[config.mk]
export PLATFORM = asap7
export DESIGN_NAME = fib_sat_counter
export DESIGN_NICKNAME = d
export VERILOG_FILES = /design/src/rtl/fib_sat_counter.sv
export SDC_FILE = /design/constraint.sdc
export NUM_CORES = 1
export LEC_CHECK = 0
export BUFFER_PORTS_ARGS = -buffer_cell BUFx2_ASAP7_75t_R
export CAP_MARGIN = 0
export CORE_MARGIN = 1.2
export CORE_UTILIZATION = 49
export CORNER = TC
export CTS_CLUSTER_DIAMETER = 10
export DETAILED_ROUTE_END_ITERATION = 7
export PLACE_DENSITY = 0.76
export REMOVE_ABC_BUFFERS = 1
export SLEW_MARGIN = 30
export SYNTH_ARGS = -nofsm -noshare
export SYNTH_HDL_FRONTEND = slang
export SYNTH_SLANG_ARGS = --single-unit
[constraint.sdc]
# times in ps, capacitances in fF
create_clock -name clk -period 260 [get_ports clk]
set_input_delay 52 -clock clk [delete_from_list [all_inputs] [get_ports clk]]
set_output_delay 52 -clock clk [all_outputs]
set_load 3 [all_outputs]
[src/rtl/fib_sat_counter.sv]
`default_nettype none
// ============================================================================
// Module  : fib_sat_counter
// Brief   : Up-counter with synchronous clear and enable, holding at all-ones.
// Revision: 1.0 - initial release
// ============================================================================
module fib_sat_counter #(
    parameter int CNT_WIDTH = 16
) (
    input  logic                 clk,
    input  logic                 resetn,
    input  logic                 clr,
    input  logic                 en,
    output logic [CNT_WIDTH-1:0] count
);

    logic [CNT_WIDTH-1:0] count_q;
    logic [CNT_WIDTH-1:0] count_d;

    always_comb begin
        count_d = count_q;
        if (clr) begin
            count_d = '0;
        end else if (en && (count_q != {CNT_WIDTH{1'b1}})) begin
            count_d = count_q + 1'b1;
        end
    end

    always_ff @(posedge clk) begin
        if (!resetn) begin
            count_q <= '0;
        end else begin
            count_q <= count_d;
        end
    end

    assign count = count_q;

endmodule
`default_nettype wire

==> impl_metrics.yaml, run 1 <==
cts:
  clk_latency_ps: 45
  clk_pin_slew_worst_paths_ps: 29
  cts_setup_buffers: 0
  hold_buffers: 0
  cts_tree: "done"
  cts.path.max_buffers: 2
  cts_resized: 0
  h-tree-depth: 1
  clockRootBuffer: "BUFx2"
  clock-sinks: 16
  cts_buffers: 3
sta:
  min_period_ps: 250
  hold_slack_ps: 43.5
  slew_violations: 0
  fin_crit_sh: 0.960
  skew_ps: 4.02
  rsz0062_at_grt: "no"
  setup_viol: 0
  tightestPinTransition_ps: 55.6
  max_slew_margin: 0.826
  timing_hold_violations_final: 0
  max_freq_ghz: 4.01
setup_path:
  rrSetupSlack_ps: 10
  r2r-start: "count[2]$_SDFFE_PP0P_"
  path_max_fanout: 10
  crit_type: "reg2reg"
  cp-start-kind: "flop"
  cp.required_ps: 296
  reg2reg_depth: 5
  r2r-end: "count[5]$_SDFFE_PP0P_"
  cp-end-kind: "flop"
  crit_arrival_ps: 285
floorplan:
  die_w_um: 7.53
  start_util: 0.522
  fp.dieH_um: 7.53
  ios: 20
  die-area_um2: 56.7
  row_count: 18
  coreArea_um2: 24.7
power_and_ir_drop:
  cellPowerDensity_nw_per_um2: 7270
  ir_worst_vdd_mv: 3.52
  leakage_nw: 16.3
  power_w: 0.000122
drt:
  avgRoutedWirePerCell_um: 1.51
  ant_nets: 0
  vias: 1079
  drtIter0Drc: 40
  routed_via_density: 6.20
  routed_wl_um: 263
  drt_pass1_iterations: 2
  drc: 0
worst_hold_path:
  holdPathStages: 3
  hold_start: "en"
  hold_end: "count[2]$_SDFFE_PP0P_"
  hold_class: "in2reg"
outcome:
  status: "completed"
logic_synthesis:
  synth-compound-area-share: 0.165
  synthAdderAreaFrac: 0
  syn-cell-area_um2: 12.9
  yosys.area_share.simple: 0.380
  synth.avg_cell_area_um2: 0.128
  synth-xor-area-share: 0
  yosysSeqAreaShare: 0.362
  ys_ff_latch: 16
  ys_warn_count: 1
  synth_cell_types: 25
  synthCells: 101
  synth_comb_area_leader: "simple AND/OR/NAND/NOR gates"
layout:
  final_cell_mix: "BUFx2 (22), INVx1 (19), BUFx3 (17)"
  multiInputGateArea_um2: 7.03
  fill_cells: 132
  final_common_cell: "BUFx2"
  seq_area_um2: 4.67
  final_nets: 143
  area_delta_synth_final_pct: 30.2
  drive_gt1_frac: 0.406
  largest_reg_flops: 16
  antenna_cells: 0
grt:
  grt_pass1_wl_um: 448
  gr-total-overflow: 0
  grt_pass1_vias: 1078
  grt_usage: 0.0600
  grt_max_degree: 13
place:
  gp_congestion: 0.515
  dp_hpwl_um: 216
  portBuffers: 19
job:
  cap_violations: 0
[critical path, cell delays in order (launching register included)]
cell and delay (ps):
DFFHQNx1 62, OR4x1 50, OR4x1 45, BUFx3 31, NAND3x1 22, AND3x2 31
[Yosys cell counts (all sizes together)]
| library cell | count | area share |
|---|---|---|
| AND2 | 3 | 0.020 |
| AND3 | 4 | 0.028 |
| AND4 | 5 | 0.040 |
| AND5 | 6 | 0.068 |
| AO21 | 4 | 0.028 |
| AOI211 | 3 | 0.041 |
| AOI221 | 1 | 0.016 |
| BUF | 3 | 0.028 |
| DFFHQN | 16 | 0.36 |
| INV | 19 | 0.064 |
| NAND2 | 5 | 0.034 |
| NAND3 | 3 | 0.037 |
| NOR2 | 7 | 0.048 |
| NOR3 | 1 | 0.012 |
| OA21 | 1 | 0.0079 |
| OA211 | 7 | 0.063 |
| OAI21 | 1 | 0.0090 |
| OR2 | 2 | 0.014 |
| OR3 | 2 | 0.014 |
| OR4 | 6 | 0.048 |
| OR5 | 2 | 0.018 |
[per-layer routing]
metal,global-route usage,up-vias,wire [um]
M1,-,439,-
M2,0.122,556,96
M3,0.126,66,132
M4,0.0201,18,21
M5,0.0235,0,13
M6,0,0,0
M7,0,-,0
[worst max path at each step]
stage / from / to
2_1_floorplan: count[8]$_SDFFE_PP0P_ / count[5]$_SDFFE_PP0P_
3_3_place_gp: count[2]$_SDFFE_PP0P_ / count[5]$_SDFFE_PP0P_
6_report: count[2]$_SDFFE_PP0P_ / count[5]$_SDFFE_PP0P_
5_1_grt: count[2]$_SDFFE_PP0P_ / count[5]$_SDFFE_PP0P_
3_5_place_dp: count[2]$_SDFFE_PP0P_ / count[5]$_SDFFE_PP0P_
4_1_cts: count[2]$_SDFFE_PP0P_ / count[5]$_SDFFE_PP0P_
[stage by stage]
stage	cell area, um^2	setup TNS [ps]	worst slack, ps	instances	utilization
after floorplan	12.5	-226	-27.0	98	-
after global placement	16.4	0	12.5	170	0.667
after detailed placement	16.4	0	9.46	170	0.667
after CTS	16.8	0	11.7	174	0.680
after global routing	16.8	0	4.28	174	0.680
final	16.8	0	10.4	174	0.680
[power breakdown]
group	total [W]	internal [W]	leakage (nW)	switching, W
logic	0.00000567	0.00000207	12.4	0.00000359
registers	0.0000728	0.0000726	3.50	0.000000181
clock network	0.0000436	0.0000189	0.341	0.0000247
[layout make-up]
cell class | instances | share of cell area
Clock buffer | 4 | 0.0200
Inverter | 19 | 0.0495
Multi-Input combinational cell | 63 | 0.419
Sequential cell | 16 | 0.278
Tap cell | 36 | 0.0626
Timing Repair Buffer | 36 | 0.171
[kinds of logic after synthesis]
family                 count (synthesis)
buffers and inverters                 22
AOI/OAI and AO/OA                     17
and+or+nand+nor                       46
DFF                                   16
Note: power is estimated with default switching activity, not from simulation.
==> run 2: changes to the inputs <==
--- a/config.mk
+++ b/config.mk
@@ -5,13 +5,14 @@
 export SDC_FILE = /design/constraint.sdc
 export NUM_CORES = 1
 export LEC_CHECK = 0
-export BUFFER_PORTS_ARGS = -buffer_cell BUFx2_ASAP7_75t_R
 export CAP_MARGIN = 0
 export CORE_MARGIN = 1.2
-export CORE_UTILIZATION = 49
+export CORE_UTILIZATION = 55
 export CORNER = TC
 export CTS_CLUSTER_DIAMETER = 10
 export DETAILED_ROUTE_END_ITERATION = 7
+export DONT_BUFFER_PORTS = 1
+export GPL_TIMING_DRIVEN = 0
 export PLACE_DENSITY = 0.76
 export REMOVE_ABC_BUFFERS = 1
 export SLEW_MARGIN = 30
==> impl_metrics.yaml, run 2 (synthesized netlist as in run 1, its figures left out) <==
setup_path:
  cp_cell_sequence: "OR4x1, OR4x2, AND5x1, OA211x2"
  cp_top_family: "simple AND/OR/NAND/NOR gates"
  worst_path_largest_cell_delay_ps: 65
  crit_slowest_cell: "DFFHQNx1"
  crit_type: "reg2reg"
  cp_num_buf_inv: 0
  crit_start: "count[5]$_SDFFE_PP0P_"
  path_max_fanout: 7
  cp-start-kind: "flop"
  cp.depth: 4
  reg2reg_depth: 4
  crit_arrival_ps: 297
  r2r-start: "count[5]$_SDFFE_PP0P_"
  rrSetupSlack_ps: 5
  cp-end-kind: "flop"
  cp.required_ps: 302
cts:
  clockRootBuffer: "BUFx2"
  hold_buffers: 0
  h-tree-depth: 1
  cts.path.max_buffers: 2
  clock-sinks: 16
  cts_buffers: 3
  clk_latency_ps: 44
  cts_tree: "done"
  clk_pin_slew_worst_paths_ps: 30
place:
  pre_cts_ws_ps: -48.4
  placed_area_um2: 13.5
  portBuffers: 0
  gp_congestion: 0.484
  dp_hpwl_um: 181
sta:
  fin_crit_sh: 0.981
  rsz0062_at_grt: "yes"
  timing_hold_violations_final: 0
  setup_viol: 0
  worst_slack_ps: 4.83
  min_period_ps: 255
  tightestPinTransition_ps: 70.3
  skew_ps: 3.56
  max_slew_margin: 0.780
  max_freq_ghz: 3.92
  hold_slack_ps: 17.1
  slew_violations: 0
power_and_ir_drop:
  ir_worst_vdd_mv: 3.93
  p_int_w: 0.0000925
  clockPowerShare: 0.357
  power_frac_seq: 0.614
  cellPowerDensity_nw_per_um2: 7900
  power_switching_w: 0.0000262
  leakage_nw: 13.1
  p_sw_frac: 0.221
  pwr-share-comb: 0.029
layout:
  seq_area_um2: 4.68
  finalInstanceArea_um2: 15.0
  final_nets: 120
  final_common_cell: "INVx1"
  final_cell_mix: "INVx1 (19), DFFHQNx1 (15), BUFx3 (12)"
  area_delta_synth_final_pct: 16.6
  fill_cells: 123
  multiInputGateArea_um2: 7.14
  largest_reg_flops: 16
  drive_gt1_frac: 0.296
  antenna_cells: 0
drt:
  vias: 999
  avgRoutedWirePerCell_um: 1.73
  ant_nets: 0
  drc: 0
  routed_wl_um: 258
  drt_pass1_iterations: 3
  drtIter0Drc: 7
  routed_via_density: 6.70
floorplan:
  die_w_um: 7.24
  die-area_um2: 52.4
  fp.dieH_um: 7.24
  ios: 20
  start_util: 0.591
  coreArea_um2: 21.8
  row_count: 17
grt:
  use_m4: 0.0252
  m2_usage: 0.126
  grt_pass1_vias: 930
  gr-total-overflow: 0
  gr-usage-m3: 0.127
  grt_max_degree: 13
  grt_usage: 0.0618
  grt_pass1_wl_um: 414
  grt-busiest-layer: "M3"
outcome:
  status: "completed"
worst_hold_path:
  hold_class: "in2reg"
  hold_start: "en"
  holdPathStages: 2
job:
  cap_violations: 0
-- run 2: path summary, 6_finish.rpt --
path                                end
setup / recovery  count[9]$_SDFFE_PP0P_
hold / removal    count[2]$_SDFFE_PP0P_
setup reg to reg  count[9]$_SDFFE_PP0P_
hold reg to reg   count[2]$_SDFFE_PP0P_
-- run 2: repair_timing --
item	CTS	global route
setup endpoints to repair	14	2
gates cloned	1	0
resized for setup	2	0
setup buffers	7	5
endpoints found under the hold margin	0	0
pin swaps	2	0
-- run 2: power by group through the flow --
stage	clock network [W]	logic [W]	registers (W)
CTS	0.0000428	0.00000337	0.0000729
finish	0.0000423	0.00000347	0.0000729
floorplan	0	0.00000290	0.0000761
detailed placement	0	0.00000337	0.0000761
global route	0.0000445	0.00000365	0.0000729
global placement	0	0.00000333	0.0000761
-- run 2: cell type report --
| cell class | count | share of cell area |
|---|---|---|
| clock buffer | 4 | 0.0223 |
| sequential | 16 | 0.311 |
| multi-input combinational | 64 | 0.475 |
| timing repair buffer | 12 | 0.0698 |
| inverter | 19 | 0.0553 |
| tap | 34 | 0.0660 |
-- run 2: metal layers --
metal	wire [um]	share of wire
M4	21	0.081
M7	0	0
M2	102	0.40
M5	14	0.054
M3	120	0.47
M6	0	0
-- run 2: stage by stage --
step / util / power (W) / std cells / setup TNS, ps
5_1_grt: 0.689 / 0.000121 / 149 / -1.29
3_5_place_dp: 0.620 / 0.0000795 / 132 / -503
2_1_floorplan: - / 0.0000790 / 98 / -226
6_report: 0.689 / 0.000119 / 149 / 0
4_1_cts: 0.669 / 0.000119 / 144 / 0
3_3_place_gp: 0.620 / 0.0000795 / 132 / -480
==> run 3: changes to the inputs <==
--- a/config.mk
+++ b/config.mk
@@ -5,15 +5,16 @@
 export SDC_FILE = /design/constraint.sdc
 export NUM_CORES = 1
 export LEC_CHECK = 0
+export ABC_AREA = 1
+export BUFFER_PORTS_ARGS = -buffer_cell BUFx2_ASAP7_75t_R
 export CAP_MARGIN = 0
 export CORE_MARGIN = 1.2
-export CORE_UTILIZATION = 55
+export CORE_UTILIZATION = 51
 export CORNER = TC
 export CTS_CLUSTER_DIAMETER = 10
 export DETAILED_ROUTE_END_ITERATION = 7
-export DONT_BUFFER_PORTS = 1
 export GPL_TIMING_DRIVEN = 0
-export PLACE_DENSITY = 0.76
+export PLACE_DENSITY = 0.77
 export REMOVE_ABC_BUFFERS = 1
 export SLEW_MARGIN = 30
 export SYNTH_ARGS = -nofsm -noshare
==> constraint.sdc (replaced) <==
# times in ps, capacitances in fF
create_clock -name clk -period 224 [get_ports clk]
set_input_delay 44.8 -clock clk [delete_from_list [all_inputs] [get_ports clk]]
set_output_delay 44.8 -clock clk [all_outputs]
set_load 3 [all_outputs]
==> impl_metrics.yaml, run 3 <==
setup_path:
  r2r-start: "count[13]$_SDFFE_PP0P_"
  path_max_fanout: 6
  crit_slowest_cell: "DFFHQNx1"
  crit_start: "count[13]$_SDFFE_PP0P_"
  cp.required_ps: 254
  worst_path_largest_cell_delay_ps: 70
  cp-end-kind: "flop"
  crit_arrival_ps: 270
  crit_type: "reg2reg"
  cp_cell_sequence: "NOR2x1, NAND2x1, NOR2x1, AOI21x1, BUFx6f, OAI21x1, AOI21x1"
  cp-start-kind: "flop"
layout:
  final_core_util: 0.712
  final_common_cell: "BUFx3"
  multiInputGateArea_um2: 10.5
  largest_reg_flops: 16
  seq_area_um2: 4.67
  area_delta_synth_final_pct: 31.7
  final_nets: 192
  antenna_cells: 0
  drive_gt1_frac: 0.392
  fill_cells: 162
  final_cell_mix: "BUFx3 (26), NOR2x1 (25), NAND2x1 (24)"
logic_synthesis:
  synth.avg_cell_area_um2: 0.113
  syn-cell-area_um2: 16.2
  yosysSeqAreaShare: 0.288
  synth_cell_types: 18
  yosys.area.top_type: "DFFHQNx1"
  synthCells: 143
  synth_flop_cell: "DFFHQNx1"
  synth-async-reset-ratio: 0
  synth_common_cells: "NAND2x1 (26), NOR2x1 (26), INVx1 (25), DFFHQNx1 (16), AOI21x1 (14)"
  ys_warn_count: 1
  netlist_top_cells_area: "DFFHQNx1 (29%), NAND2x1 (14%), NOR2x1 (14%)"
  ys_ff_latch: 16
  synth_top_area_frac: 0.288
power_and_ir_drop:
  power_w: 0.000138
  leakage_nw: 20.9
  cellPowerDensity_nw_per_um2: 6480
  ir_worst_vdd_mv: 3.74
floorplan:
  die-area_um2: 64.6
  ios: 20
  die_w_um: 8.04
  start_util: 0.540
  row_count: 20
  fp.dieH_um: 8.04
  coreArea_um2: 30.0
drt:
  wl_m4_um: 23
  wl_m2_um: 110
  drtIter0Drc: 11
  m3_length_um: 155
  drt_pass1_iterations: 2
  routed_wl_um: 301
  drc: 0
  routed_via_density: 5.41
  vias: 1222
  avgRoutedWirePerCell_um: 1.33
  ant_nets: 0
worst_hold_path:
  hold_start: "clr"
  hold_class: "in2reg"
sta:
  max_slew_margin: 0.692
  fin_crit_sh: 1.07
  setup_viol: 10
  timing_hold_violations_final: 0
  max_freq_ghz: 4.16
  slew_violations: 0
  tightestPinTransition_ps: 98.4
  worst_slack_ps: -16.2
  rsz0062_at_grt: "yes"
  min_period_ps: 240
  skew_ps: 3.46
grt:
  grt_pass1_wl_um: 534
  grt_max_degree: 10
  gr-total-overflow: 0
  grt_pass1_vias: 1273
  grt_usage: 0.0602
outcome:
  violations: "negative setup slack"
  status: "complete, but fails checks"
place:
  gp_congestion: 0.450
  dp_hpwl_um: 227
  portBuffers: 19
cts:
  clock-sinks: 16
  cts_tree: "done"
  clk_latency_ps: 44
  cts_buffers: 3
  h-tree-depth: 1
  clockRootBuffer: "BUFx2"
  clk_pin_slew_worst_paths_ps: 29
  hold_buffers: 0
  cts.path.max_buffers: 2
job:
  cap_violations: 0
==> run 3: cell count changes after synthesis, moves of 5 or more <==
cell,delta
NAND2x1,+21
AND5x1,-5
AND4x1,-5
INVx1,+6
OAI21x1,+7
AOI21x1,+14
OA211x2,-7
NOR2x1,+19
OR4x1,-6
==> run 3: critical path: cells and delay by family (launching register included) <==
family / cells / cell delay, ps
AO/OA/AOI/OAI: 3 / 56
buffers and inverters: 1 / 29
flip-flops: 1 / 70
AND/OR/NAND/NOR: 3 / 68
==> run 3: cell type report <==
class / count / share of cell area
Multi-Input combinational cell: 99 / 0.492
Sequential cell: 16 / 0.218
Timing Repair Buffer: 41 / 0.164
Inverter: 27 / 0.0607
Tap cell: 40 / 0.0546
Clock buffer: 3 / 0.0102
==> run 3: through the flow <==
| stage | hold WS [ps] | setup TNS, ps | setup slack, ps | instance area (um^2) | std cells |
|---|---|---|---|---|---|
| 4_1_cts | 41.0 | -103 | -14.7 | 21.0 | 224 |
| 2_1_floorplan | 61.5 | -472 | -55.4 | 16.1 | 142 |
| 6_report | 40.9 | -116 | -16.2 | 21.4 | 226 |
| 3_3_place_gp | 64.4 | -737 | -77.3 | 18.6 | 201 |
| 5_1_grt | 41.5 | -218 | -24.6 | 21.4 | 226 |
| 3_5_place_dp | 64.8 | -774 | -79.7 | 18.6 | 201 |
==> run 3: path summary, 6_finish.rpt <==
check	cells after the start	slack, ps	to
worst max-delay path	7	-16	count[9]$_SDFFE_PP0P_
worst min-delay path	4	41	count[0]$_SDFFE_PP0P_
worst max register to register	7	-16	count[9]$_SDFFE_PP0P_
worst min register to register	2	72	count[4]$_SDFFE_PP0P_
==> run 3: kinds of logic (layout without fill, tap and decap cells) <==
group	Yosys count	after routing	synth area share
and+or+nand+nor	69	69	0.403
AOI/OAI and AO/OA	26	26	0.186
xor gates and xnor gates	4	4	0.0395
buffers and inverters	28	71	0.0836
DFF	16	16	0.288
==> run 3: power by group <==
part / switching, W / leakage [nW] / total, W / internal (W)
registers: 0.000000385 / 3.50 / 0.0000847 / 0.0000843
logic: 0.00000849 / 17.2 / 0.0000130 / 0.00000451
clock network: 0.0000268 / 0.205 / 0.0000407 / 0.0000140
total: 0.0000356 / 20.9 / 0.000138 / 0.000103
==> run 3: metal layers <==
layer  GRT usage  part of all wire
M4        0.0186             0.076
M3         0.135              0.51
M5        0.0210             0.037
M2         0.116              0.37
M7             0                 0
M6             0                 0
==> run 3: what timing repair did <==
item,CTS,global route
pin swaps,9,6
gates resized for setup,6,11
endpoints found under the setup margin,14,21
setup buffers,20,2
